File: src/rtl/imem_loader_if.sv
// Word-stream handshake between the host/UART source and the instruction-memory loader.
interface imem_loader_if;
   logic        s_valid;
   logic [31:0] s_data;
   logic        s_ready;

   modport master (output s_valid, output s_data, input s_ready);
   modport slave  (input s_valid, input s_data, output s_ready);
endinterface

File: src/rtl/imem_loader.sv
// Boot-time loader: splits 32-bit stream words into little-endian byte writes from address 0
// and holds the CPU in reset until the whole session has been written.
module imem_loader #(
   parameter int unsigned ADDRESS_WIDTH = 32,
   parameter int unsigned DATA_WIDTH    = 8,
   parameter int unsigned MAX_WORDS     = 256,
   parameter int unsigned CNT_WIDTH     = 9
) (
   input  logic                     clk,
   input  logic                     rst,
   input  logic                     start,
   input  logic [CNT_WIDTH-1:0]     word_count,
   imem_loader_if.slave             s_if,
   output logic                     mem_we,
   output logic [ADDRESS_WIDTH-1:0] mem_addr,
   output logic [DATA_WIDTH-1:0]    mem_wdata,
   output logic                     cpu_hold,
   output logic                     busy,
   output logic                     done,
   output logic                     err
);

   localparam logic [2:0] S_IDLE   = 3'd0;
   localparam logic [2:0] S_ACCEPT = 3'd1;
   localparam logic [2:0] S_WRITE  = 3'd2;
   localparam logic [2:0] S_DONE   = 3'd3;
   localparam logic [2:0] S_ERROR  = 3'd4;

   localparam logic [CNT_WIDTH-1:0] MAX_CNT = CNT_WIDTH'(MAX_WORDS);

   logic [2:0]               r_state;
   logic [2:0]               w_state_next;
   logic [CNT_WIDTH-1:0]     r_count;
   logic [CNT_WIDTH-1:0]     r_word_idx;
   logic [1:0]               r_byte_idx;
   logic [31:0]              r_word;
   logic [ADDRESS_WIDTH-1:0] r_mem_addr;
   logic [DATA_WIDTH-1:0]    r_mem_wdata;

   logic       w_count_ok;
   logic       w_can_start;
   logic       w_load;
   logic       w_accept;
   logic       w_write;
   logic       w_last_word;
   logic [1:0] w_byte_next;

   assign w_count_ok  = (word_count != '0) && (word_count <= MAX_CNT);
   // start is only honoured while no session is running
   assign w_can_start = (r_state == S_IDLE) || (r_state == S_DONE) || (r_state == S_ERROR);
   assign w_load      = w_can_start && start && w_count_ok;
   assign w_accept    = (r_state == S_ACCEPT) && s_if.s_valid;
   assign w_write     = (r_state == S_WRITE);
   assign w_last_word = (r_word_idx == r_count - CNT_WIDTH'(1));
   assign w_byte_next = r_byte_idx + 2'd1;

   always_comb begin
      w_state_next = r_state;
      case (r_state)
         S_IDLE, S_DONE, S_ERROR: begin
            if (start) w_state_next = w_count_ok ? S_ACCEPT : S_ERROR;
         end
         S_ACCEPT: begin
            if (s_if.s_valid) w_state_next = S_WRITE;
         end
         S_WRITE: begin
            if (r_byte_idx == 2'd3) w_state_next = w_last_word ? S_DONE : S_ACCEPT;
         end
         default: w_state_next = S_IDLE;
      endcase
   end

   always_ff @(posedge clk or posedge rst) begin
      if (rst) begin
         r_state     <= S_IDLE;
         r_count     <= '0;
         r_word_idx  <= '0;
         r_byte_idx  <= '0;
         r_word      <= '0;
         r_mem_addr  <= '0;
         r_mem_wdata <= '0;
      end else begin
         r_state <= w_state_next;
         if (w_load) begin
            r_count    <= word_count;
            r_word_idx <= '0;
         end
         // Address/data are registered one byte ahead so they hold once mem_we drops
         if (w_accept) begin
            r_word      <= s_if.s_data;
            r_byte_idx  <= 2'd0;
            r_mem_addr  <= ADDRESS_WIDTH'({r_word_idx, 2'b00});
            r_mem_wdata <= s_if.s_data[7:0];
         end
         if (w_write) begin
            if (r_byte_idx != 2'd3) begin
               r_byte_idx  <= w_byte_next;
               r_mem_addr  <= r_mem_addr + ADDRESS_WIDTH'(1);
               r_mem_wdata <= r_word[{w_byte_next, 3'b000} +: 8];
            end else if (!w_last_word) begin
               r_word_idx <= r_word_idx + CNT_WIDTH'(1);
            end
         end
      end
   end

   assign s_if.s_ready = (r_state == S_ACCEPT);
   assign mem_we       = w_write;
   assign mem_addr     = r_mem_addr;
   assign mem_wdata    = r_mem_wdata;
   assign cpu_hold     = (r_state != S_DONE);
   assign busy         = (r_state == S_ACCEPT) || (r_state == S_WRITE);
   assign done         = (r_state == S_DONE);
   assign err          = (r_state == S_ERROR);

endmodule

File: src/flat_wrapper.sv
// flat-port wrapper written by rule: the top's interface ports become plain ports
module imem_loader_flat 
#(
   parameter int unsigned ADDRESS_WIDTH = 32,
   parameter int unsigned DATA_WIDTH    = 8,
   parameter int unsigned MAX_WORDS     = 256,
   parameter int unsigned CNT_WIDTH     = 9
)
  (clk, rst, start, word_count, mem_we, mem_addr, mem_wdata, cpu_hold, busy, done, err, s_if_s_valid, s_if_s_data, s_if_s_ready);
  imem_loader_if s_if_i ();
  input  logic clk;
  input  logic rst;
  input  logic start;
  input  logic [CNT_WIDTH-1:0] word_count;
  output logic mem_we;
  output logic [ADDRESS_WIDTH-1:0] mem_addr;
  output logic [DATA_WIDTH-1:0] mem_wdata;
  output logic cpu_hold;
  output logic busy;
  output logic done;
  output logic err;
  input wire logic [$bits(s_if_i.s_valid)-1:0] s_if_s_valid;
  input wire logic [$bits(s_if_i.s_data)-1:0] s_if_s_data;
  output wire logic [$bits(s_if_i.s_ready)-1:0] s_if_s_ready;
  assign s_if_i.s_valid = s_if_s_valid;
  assign s_if_i.s_data = s_if_s_data;
  assign s_if_s_ready = s_if_i.s_ready;
  imem_loader #(.ADDRESS_WIDTH(ADDRESS_WIDTH), .DATA_WIDTH(DATA_WIDTH), .MAX_WORDS(MAX_WORDS), .CNT_WIDTH(CNT_WIDTH)) u_core (.clk(clk), .rst(rst), .start(start), .word_count(word_count), .s_if(s_if_i), .mem_we(mem_we), .mem_addr(mem_addr), .mem_wdata(mem_wdata), .cpu_hold(cpu_hold), .busy(busy), .done(done), .err(err));
endmodule
File: config.mk
export PLATFORM = ihp-sg13g2
export DESIGN_NAME = imem_loader_flat
export DESIGN_NICKNAME = d
export VERILOG_FILES = /design/src/rtl/imem_loader_if.sv /design/src/rtl/imem_loader.sv /design/src/flat_wrapper.sv
export SDC_FILE = /design/constraint.sdc
export NUM_CORES = 1
export LEC_CHECK = 0
export BUFFER_PORTS_ARGS = -buffer_cell sg13g2_buf_2
export CAP_MARGIN = 20
export CELL_PAD_IN_SITES_DETAIL_PLACEMENT = 2
export CELL_PAD_IN_SITES_GLOBAL_PLACEMENT = 2
export CORE_ASPECT_RATIO = 1.2
export CORE_UTILIZATION = 40
export CTS_CLUSTER_SIZE = 7
export DETAILED_ROUTE_END_ITERATION = 12
export GPL_TIMING_DRIVEN = 0
export PLACE_DENSITY_LB_ADDON = 0.1
export SLEW_MARGIN = 20
export SYNTH_ARGS = -nofsm -noshare
export SYNTH_HDL_FRONTEND = slang
export SYNTH_SLANG_ARGS = --single-unit
File: constraint.sdc
create_clock -name clk -period 5.7 [get_ports clk]
set_clock_uncertainty 0.2 [all_clocks]
set_input_delay 0.855 -clock clk [delete_from_list [all_inputs] [get_ports clk]]
set_output_delay 0.855 -clock clk [all_outputs]
set_load 0.05 [all_outputs]
==> results of run 1 <==
-- worst max-delay path, delay by kind of cell --
| family | cells | cell delay, ns |
|---|---|---|
| xor+xnor | 1 | 0.15 |
| mux | 1 | 0.23 |
| simple gates | 3 | 0.44 |
| buf+inv | 5 | 0.76 |
-- metal layers --
metal	up-vias	global-route usage	part of all wire	wire length (microns)
Metal1	1939	-	-	-
Metal2	1726	0.226	0.59	11200
Metal3	35	0.120	0.40	7680
Metal4	0	0	0.010	196
Metal5	-	0	0	0
-- power by group through the flow --
stage | clock [mW] | combinational, mW | sequential, mW
6_report | 0.624 | 0.641 | 1.17
5_1_grt | 0.659 | 0.700 | 1.19
4_1_cts | 0.633 | 0.648 | 1.17
3_5_place_dp | 0 | 0.641 | 1.18
3_3_place_gp | 0 | 0.608 | 1.18
2_1_floorplan | 0 | 0.381 | 1.24
-- state kept, by name, summed over array words and instances (netlist names) --
register and flops:
u_core.mem_addr 32, u_core.r_word 24, u_core.r_count 9, u_core.r_word_idx 9
u_core.mem_wdata 8, u_core.r_state 3, u_core.r_byte_idx 2
-- logic make-up (layout without fill, tap and decap cells) --
logic type,count (synthesis),count (layout)
compound gates,70,70
buf+inv,52,199
xor+xnor,8,8
mux,55,55
flops,87,87
simple gates,177,177
-- synth_stat cells (all sizes together) --
library cell	instances	area share
and4	2	0.0036
nand2b	10	0.011
dfrbpq	87	0.52
nor4	7	0.013
xnor2	5	0.0089
a22oi	22	0.029
nand3b	1	0.0016
nor2b	6	0.0067
xor2	3	0.0053
o21ai	35	0.039
a21o	3	0.0047
or2	7	0.0080
a21oi	8	0.010
nor3	15	0.018
nor2	22	0.020
and2	23	0.026
nand3	37	0.041
and3	3	0.0047
nand2	32	0.029
or3	1	0.0016
buf	31	0.042
a221oi	2	0.0036
mux2	55	0.12
nand4	11	0.015
inv	21	0.014
-- final cells by class --
class,instances,area [sq um],area share
Inverter,21,114,0.0114
Clock inverter,9,49.0,0.00490
Buffer,31,341,0.0341
Clock buffer,17,749,0.0749
Multi-Input combinational cell,310,3440,0.344
Sequential cell,87,4260,0.426
Timing Repair Buffer,121,1040,0.104
-- stage by stage --
stage / utilization / hold WS (ns)
floorplan: - / 0.0970
global placement: 0.445 / 0.0941
detailed placement: 0.456 / 0.110
CTS: 0.496 / 0.118
global route: 0.496 / 0.130
finish: 0.496 / 0.116
-- worst min-delay path by stage --
| stage | startpoint | to | slack (ns) | cells past startpoint |
|---|---|---|---|---|
| final | u_core.mem_addr[30] | u_core.mem_addr[30] | 0.12 | 1 |
| after global routing | u_core.r_word[25] | u_core.r_word[25] | 0.13 | 1 |
| after CTS | u_core.mem_addr[23] | u_core.mem_addr[23] | 0.12 | 1 |
| after detailed placement | u_core.mem_addr[23] | u_core.mem_addr[23] | 0.11 | 1 |
| after global placement | u_core.mem_addr[23] | u_core.mem_addr[23] | 0.09 | 1 |
| after floorplan | u_core.r_word[23] | u_core.r_word[23] | 0.1 | 1 |
==> flow_summary.ini, run 1 <==
[outcome]
status = complete, but fails checks
failed_checks = max-fanout violations

[synth]
ys_types = 35
syn_nets = 494
ys_seq_elements = 87
synth_compound_area_frac = 0.0866
synth_comb_area_leader = simple AND/OR/NAND/NOR gates
synth-xor-area-share = 0.0142
synth_area_sq_um = 8160
syn_avg_cell_area_sq_um = 18.2
synthSimpleGateAreaFrac = 0.198
synth_cells = 449
ys_warn_count = 1
ys_seq_area_frac = 0.522
synth.area.mux_share = 0.123

[floorplanning]
dieArea_sq_um = 31700
rows = 41
io_pins = 91
die_h_microns = 191
die_w_microns = 165
core_area_sq_um = 20200
nWellTaps = 0
start_util = 0.405

[cells_and_area]
nNetsFinal = 634
instances_no_fill = 596
diodes = 0
final.fill_count = 1281
design_area_sq_um = 10000
syn_to_final_growth_pct = 22.5
final_cell_mix = buf_2, dfrbpq_1, mux2_1
final_common_cell = buf_2
drive_gt1_frac = 0.220

[global_route]
globalRouteOverflowTotal = 0
grtUsageTotal = 0.0839
antenna_found_initial = 0
grt_pass1_wl_mm = 29.5
grt_pass1_vias = 4039
grt_max_degree = 17

[clock_tree]
cts_setup_buffers = 0
cts_root_buf = buf_8
cts_made_buffers = 17
ctsResizeCount = 0
clockBufferDepth = 2
clk-insertion-delay-late_ns = 0.30
clk_pin_slew_ns = 0.03
cts.sinks = 87
htreeDepth = 4
cts_tree = done
holdBufCountCts = 0

[pwr]
power_frac_comb = 0.263
total_power_mw = 2.44
p_seq_frac = 0.481
swShare = 0.267
power.density_nw_per_um2 = 244
p_switching_mw = 0.651
p_clk_frac = 0.256
p_int_mw = 1.79
peakVddDrop_mv = 3.49
p_leak_nw = 685

[sta]
worst_slack_ns = 3.24
fmax_mhz = 407
fin_crit_ns = 2.46
grt_setup_unrepaired = no
setup_viol = 0
worst_pin_slew_ns = 0.413
hold_violations = 0
finalCritPeriodShare = 0.431
setup_tns_ns = 0
finalMaxSlewViolations = 0
maxSlewHeadroom = 0.835
drv_fanout = 1

[critical_path]
cpMostUsedCell = buf_1
cp-start-kind = primary input
ff2ff_setup_slack_ns = 3.57
crit_chain = buf_2, nor4_1, nand2_1, xor2_1, nand3_1, buf_4, buf_1, buf_1, buf_1, mux2_2
reg2reg_depth = 9
crit_start = word_count[2]
timing.rr.start = u_core.r_word_idx[8]
path_class = primary input to register
crit_required_ns = 5.68
arrival_ns = 2.44
r2r_end = u_core.r_word_idx[2]
critPathMaxFanout = 8
slowest_stage = buf_1
endpoint_kind = register
critPathMaxStageDelay_ns = 0.25
cp-endpoint = u_core.r_count[1]

[placement]
place_ws_ns = 2.86
place.gp.congestion = 0.478
dp_cells = 570
dpl.hpwl_mm = 14.7
numPortBuffers = 90
placed_area_sq_um = 9200

[routing]
route.detailed.drc = 0
vias = 3700
first_pass_iters = 4
viasPerCell = 6.21
finalWirelength_mm = 19.1
antenna_left = 0
drt_iter0_drc = 152
drt-wirelength-per-cell_microns = 32.0

[worst_hold_path]
hold_class = register to register

[job]
drv_cap = 0
(Power assumes the default switching activity.)
==> inputs of run 2 (changes only) <==
--- a/config.mk
+++ b/config.mk
@@ -5,12 +5,13 @@
 export SDC_FILE = /design/constraint.sdc
 export NUM_CORES = 1
 export LEC_CHECK = 0
+export ABC_AREA = 1
 export BUFFER_PORTS_ARGS = -buffer_cell sg13g2_buf_2
 export CAP_MARGIN = 20
 export CELL_PAD_IN_SITES_DETAIL_PLACEMENT = 2
 export CELL_PAD_IN_SITES_GLOBAL_PLACEMENT = 2
 export CORE_ASPECT_RATIO = 1.2
-export CORE_UTILIZATION = 40
+export CORE_UTILIZATION = 36
 export CTS_CLUSTER_SIZE = 7
 export DETAILED_ROUTE_END_ITERATION = 12
 export GPL_TIMING_DRIVEN = 0
==> constraint.sdc (replaced) <==
create_clock -name clk -period 2.6 [get_ports clk]
set_clock_uncertainty 0.2 [all_clocks]
set_input_delay 0.39 -clock clk [delete_from_list [all_inputs] [get_ports clk]]
set_output_delay 0.39 -clock clk [all_outputs]
set_load 0.05 [all_outputs]
==> run 2 against run 1 <==
Effect of this change: via count up 7.7%; first-iteration DRC count up 26%; the flow still finishes with violations (max-fanout violations); largest cell class unchanged; wire length up 4.1%; final area down 0.31%; area after synthesis down 0.69%; critical path type is now register to register.
==> flow_summary.ini, run 2 <==
[global_route]
grt_pass1_vias = 4516
grtUsageTotal = 0.0801
antenna_found_initial = 0
grt_pass1_wl_mm = 31.1
globalRouteOverflowTotal = 0
grt_max_degree = 17

[critical_path]
cp-start-kind = register
endpoint_kind = register
critPathMaxStageDelay_ns = 0.21
path_class = register to register
crit_required_ns = 2.56
cpMostUsedCell = inv_1
slowest_stage = dfrbpq_1
critPathMaxFanout = 8
timing.rr.start = u_core.r_state[1]
crit_buf_inv = 8
path_delay_family = simple AND/OR/NAND/NOR gates
crit_chain = inv_1, nor3_2, buf_4, buf_4, inv_4, buf_2, nor2_2, inv_1, nor2_2, nand2_1, inv_1, nand2_1, inv_1, nand2_2, nor2_2, nand2_2, nor2b_2, nand2_1, o21ai_1
crit_start = u_core.r_state[1]
arrival_ns = 2.24

[clock_tree]
cts.sinks = 88
clockBufferDepth = 2
clk_pin_slew_ns = 0.03
htreeDepth = 4
cts_root_buf = buf_8
holdBufCountCts = 0
cts_made_buffers = 17
clk-insertion-delay-late_ns = 0.29
cts_tree = done

[routing]
route.detailed.drc = 0
dr_wl_metal4_microns = 352
drt-wirelength-per-cell_microns = 29.8
vias = 3986
top_layer = Metal4
finalWirelength_mm = 19.8
wl_metal2_mm = 11.1
dr_wl_metal3_mm = 8.43
first_pass_iters = 4
antenna_left = 0
drt_iter0_drc = 192
viasPerCell = 5.98

[outcome]
failed_checks = max-fanout violations
status = complete, but fails checks

[cells_and_area]
diodes = 0
final_common_cell = nand2_1
design_area_sq_um = 9970
final_cell_mix = nand2_1, buf_2, dfrbpq_1
syn_to_final_growth_pct = 23.0
largest_reg_flops = 32
multiInputGateArea_sq_um = 3350
seqCellArea_sq_um = 4310
drive_gt1_frac = 0.202
final.fill_count = 1475
nNetsFinal = 706

[synth]
synth.most_common_cell = nand2_1
synth_common_cells = nand2_1, dfrbpq_1, inv_1
synth_area_sq_um = 8100
ys_seq_elements = 88
ys_top_cells_by_area = dfrbpq_1, nand2_1, mux2_1
syn_nets = 565
yosys_most_used_dff = dfrbpq_1
synth_cells = 520
synth_top_area_frac = 0.532
syn_avg_cell_area_sq_um = 15.6
yosys.area.top_type = dfrbpq_1
ys_warn_count = 1
ys_types = 30
ys_seq_area_frac = 0.532

[floorplanning]
core_area_sq_um = 22200
rows = 43
dieArea_sq_um = 34300
io_pins = 91
nWellTaps = 0
start_util = 0.366
die_h_microns = 199
die_w_microns = 172

[placement]
place.gp.congestion = 0.488
placed_area_sq_um = 9130
numPortBuffers = 90
place_ws_ns = -0.0509
dpl.hpwl_mm = 16.0

[pwr]
peakVddDrop_mv = 14.6
p_leak_nw = 798
power.density_nw_per_um2 = 544

[job]
drv_cap = 0

[sta]
finalMaxSlewViolations = 0
worst_pin_slew_ns = 0.418
setup_viol = 0
fmax_mhz = 439
grt_setup_unrepaired = no
fin_crit_ns = 2.28
maxSlewHeadroom = 0.833
hold_violations = 0
drv_fanout = 1
worst_slack_ns = 0.321
finalCritPeriodShare = 0.877

[worst_hold_path]
worstHoldStart = word_count[6]
hold_class = primary input to register
## run 2: cell count changes after synthesis, sizes merged, moves of 6 or more
cell    delta
buf       -15
and2      -20
nand2b     -6
a22oi     -19
nand2    +108
inv       +33
or2        -7
mux2      -30
a21oi     +15
nand3      +6
nor2      +17
## run 2: power by group
| part | switching (mW) | internal (mW) | total (mW) |
|---|---|---|---|
| combinational | 0.914 | 0.512 | 1.43 |
| clock | 0.440 | 0.929 | 1.37 |
| sequential | 0.189 | 2.44 | 2.63 |
| total | 1.54 | 3.88 | 5.43 |
## run 2: worst paths after layout
kind / cells after the start / end / slack, ns
max: 19 / u_core.mem_addr[19] / 0.32
min: 3 / u_core.r_count[6] / 0.07
max reg2reg: 19 / u_core.mem_addr[19] / 0.32
min reg2reg: 2 / u_core.r_word[7] / 0.09
max in group asynchronous: 6 / u_core.r_word[8] / 1.18
min in group asynchronous: 3 / u_core.r_word_idx[6] / 0.34
## run 2: cell families after synthesis
kind of cell,after synthesis,synth area share
multiplexers,25,0.0560
flip-flops,88,0.532
XOR/XNOR,5,0.00896
AND/OR/NAND/NOR,270,0.273
AO/OA/AOI/OAI,62,0.0741
buffers and inverters,70,0.0558
## run 2: stage by stage
| step | TNS [ns] | utilization | hold slack [ns] | cells | total power, mW |
|---|---|---|---|---|---|
| 4_1_cts | 0 | 0.448 | 0.0594 | 664 | 5.48 |
| 6_report | 0 | 0.450 | 0.0741 | 667 | 5.43 |
| 3_5_place_dp | -0.0701 | 0.412 | 0.0891 | 639 | 4.09 |
| 5_1_grt | 0 | 0.450 | 0.0574 | 667 | 5.71 |
| 2_1_floorplan | 0 | - | 0.0676 | 520 | 3.59 |
| 3_3_place_gp | -40.99 | 0.403 | 0.0818 | 610 | 4.01 |
## run 2: area by class of cell
cell class,instances,share of cell area
inverters,54,0.0313
multi-input cells,362,0.337
plain buffers,16,0.0140
flip-flops and latches,88,0.432
repair buffers,122,0.106
clock inverters,8,0.00437
clock buffers,17,0.0752
## run 2: worst register-to-register path, stage by stage, from the launching register on
cell	delay, ns
dfrbpq_1	0.21
inv_1	0.08
nor3_2	0.09
buf_4	0.12
buf_4	0.12
inv_4	0.03
buf_2	0.12
nor2_2	0.13
inv_1	0.10
nor2_2	0.11
nand2_1	0.10
inv_1	0.06
nand2_1	0.07
inv_1	0.06
nand2_2	0.08
nor2_2	0.09
nand2_2	0.08
nor2b_2	0.08
nand2_1	0.10
o21ai_1	0.11
## run 2: timing repair
action	in CTS	in global routing
pin swaps	0	1
hold endpoints to repair	0	0
setup buffers	0	3
gates resized for setup	1	5
gates cloned	0	0
endpoints found under the setup margin	2	4
## run 2: per-layer routing
metal	vias up	track usage
Metal4	0	0
Metal2	1863	0.207
Metal1	2085	-
Metal5	-	0
Metal3	38	0.122
==> inputs of run 3 (changes only) <==
--- a/config.mk
+++ b/config.mk
@@ -8,7 +8,7 @@
 export ABC_AREA = 1
 export BUFFER_PORTS_ARGS = -buffer_cell sg13g2_buf_2
 export CAP_MARGIN = 20
-export CELL_PAD_IN_SITES_DETAIL_PLACEMENT = 2
+export CELL_PAD_IN_SITES_DETAIL_PLACEMENT = 0
 export CELL_PAD_IN_SITES_GLOBAL_PLACEMENT = 2
 export CORE_ASPECT_RATIO = 1.2
 export CORE_UTILIZATION = 36
==> run 3 against run 2 <==
Effect of this change: the flow still finishes with violations (max-fanout violations); combinational power is essentially flat; final cell count stayed put; sequential power hardly changed; largest cell class unchanged.
==> flow_summary.ini, run 3 (same netlist as run 2, synthesis figures left out) <==
[floorplanning]
io_pins = 91
die_h_microns = 199
die_w_microns = 172
rows = 43
nWellTaps = 0
core_area_sq_um = 22200
start_util = 0.366
dieArea_sq_um = 34300

[routing]
drt-wirelength-per-cell_microns = 27.2
drt_iter0_drc = 151
first_pass_iters = 4
finalWirelength_mm = 18.1
route.detailed.drc = 0
antenna_left = 0
vias = 3851
viasPerCell = 5.77

[critical_path]
crit_chain = inv_1, nor3_1, buf_4, buf_2, inv_4, buf_2, nor2_2, inv_1, nor2_2, nand2_1, inv_1, nand2_1, inv_1, nand2_2, nor2_1, nand2_2, nor2b_2, nand2_1, o21ai_1
cpMostUsedCell = inv_1
ff2ff_setup_slack_ns = 0.29
critPathMaxFanout = 8
timing.rr.start = u_core.r_state[1]
reg2reg_depth = 19
arrival_ns = 2.27
critPathMaxStageDelay_ns = 0.20
path_class = register to register
r2r_end = u_core.mem_addr[19]
path_delay_family = simple AND/OR/NAND/NOR gates
crit_required_ns = 2.56
cp-start-kind = register
slowest_stage = dfrbpq_1
endpoint_kind = register
crit_buf_inv = 8

[placement]
place.gp.congestion = 0.488
dpl.hpwl_mm = 14.3
placed_area_sq_um = 9130
dp_cells = 639
numPortBuffers = 90

[global_route]
grtUsageTotal = 0.0728
grt_pass1_wl_mm = 27.8
antenna_found_initial = 0
globalRouteOverflowTotal = 0
grt_pass1_vias = 4178
grt_max_degree = 17

[clock_tree]
clk-insertion-delay-late_ns = 0.30
cts_made_buffers = 17
htreeDepth = 4
cts.sinks = 88
clk_pin_slew_ns = 0.03
cts_tree = done
clockBufferDepth = 2
cts_root_buf = buf_8

[sta]
setup_viol = 0
maxSlewHeadroom = 0.821
grt_setup_unrepaired = no
drv_fanout = 1
worst_pin_slew_ns = 0.448
finalCritPeriodShare = 0.889
hold_slack_ns = 0.0730
hold_violations = 0
finalMaxSlewViolations = 0
fmax_mhz = 433
fin_crit_ns = 2.31

[cells_and_area]
final.fill_count = 1423
largest_reg_flops = 32
multiInputGateArea_sq_um = 3340
diodes = 0
nNetsFinal = 706
syn_to_final_growth_pct = 22.8
final_common_cell = nand2_1
instances_no_fill = 667
seqCellArea_sq_um = 4310
final_cell_mix = nand2_1, buf_2, dfrbpq_1
drive_gt1_frac = 0.199
design_area_sq_um = 9950

[pwr]
peakVddDrop_mv = 6.60
power.density_nw_per_um2 = 542
p_leak_nw = 803

[worst_hold_path]
hold_class = primary input to register
hold_depth = 3
worstHoldStart = word_count[7]
hold_end = u_core.r_count[7]

[outcome]
failed_checks = max-fanout violations
status = complete, but fails checks

[job]
drv_cap = 0
## run 3: how the worst max path moves through the flow
stage / startpoint / to / slack, ns / cells after the start
after floorplan: rst / u_core.mem_addr[0] / 0.28 / 1
after global placement: rst / u_core.mem_addr[15] / -0.49 / 2
after detailed placement: u_core.r_state[1] / u_core.mem_addr[19] / 0.04 / 19
after CTS: u_core.r_state[1] / u_core.mem_addr[19] / 0.03 / 19
after global routing: u_core.r_state[1] / u_core.mem_addr[19] / 0.04 / 19
final: u_core.r_state[1] / u_core.mem_addr[19] / 0.29 / 19
## run 3: cell type report
type | count | share of cell area
Multi-Input combinational cell | 362 | 0.336
Buffer | 16 | 0.0140
Inverter | 54 | 0.0314
Clock buffer | 17 | 0.0753
Timing Repair Buffer | 122 | 0.106
Clock inverter | 8 | 0.00438
Sequential cell | 88 | 0.433
## run 3: repair_timing
item,4_1_cts,5_1_grt
gates resized for setup,0,3
setup buffers,0,3
endpoints found under the setup margin,0,3
hold buffers,0,0
## run 3: routing by layer
metal,track usage,routed length [microns],vias up
Metal1,-,-,2076
Metal2,0.177,9680,1749
Metal3,0.118,8210,26
Metal4,0.00222,230,0
Metal5,0,0,-
## run 3: report_power, final
part	switching (mW)	total, mW	internal, mW
clock	0.446	1.38	0.929
sequential	0.185	2.63	2.44
combinational	0.886	1.40	0.510
## run 3: worst reg2reg max path, stage delays in order, from the launching register on
cell      delay [ns]
dfrbpq_1        0.20
inv_1           0.07
nor3_1          0.11
buf_4           0.13
buf_2           0.14
inv_4           0.04
buf_2           0.13
nor2_2          0.12
inv_1           0.09
nor2_2          0.09
nand2_1         0.09
inv_1           0.06
nand2_1         0.07
inv_1           0.06
nand2_2         0.07
nor2_1          0.13
nand2_2         0.10
nor2b_2         0.08
nand2_1         0.10
o21ai_1         0.11
## run 3: stage by stage
| stage | setup WS [ns] | total power, mW | TNS [ns] | util |
|---|---|---|---|---|
| after global routing | 0.0370 | 5.67 | 0 | 0.449 |
| final | 0.289 | 5.40 | 0 | 0.449 |
| after global placement | -0.487 | 4.01 | -40.99 | 0.403 |
| after CTS | 0.0318 | 5.44 | 0 | 0.448 |
| after detailed placement | 0.0379 | 4.05 | 0 | 0.412 |
| after floorplan | 0.281 | 3.59 | 0 | - |
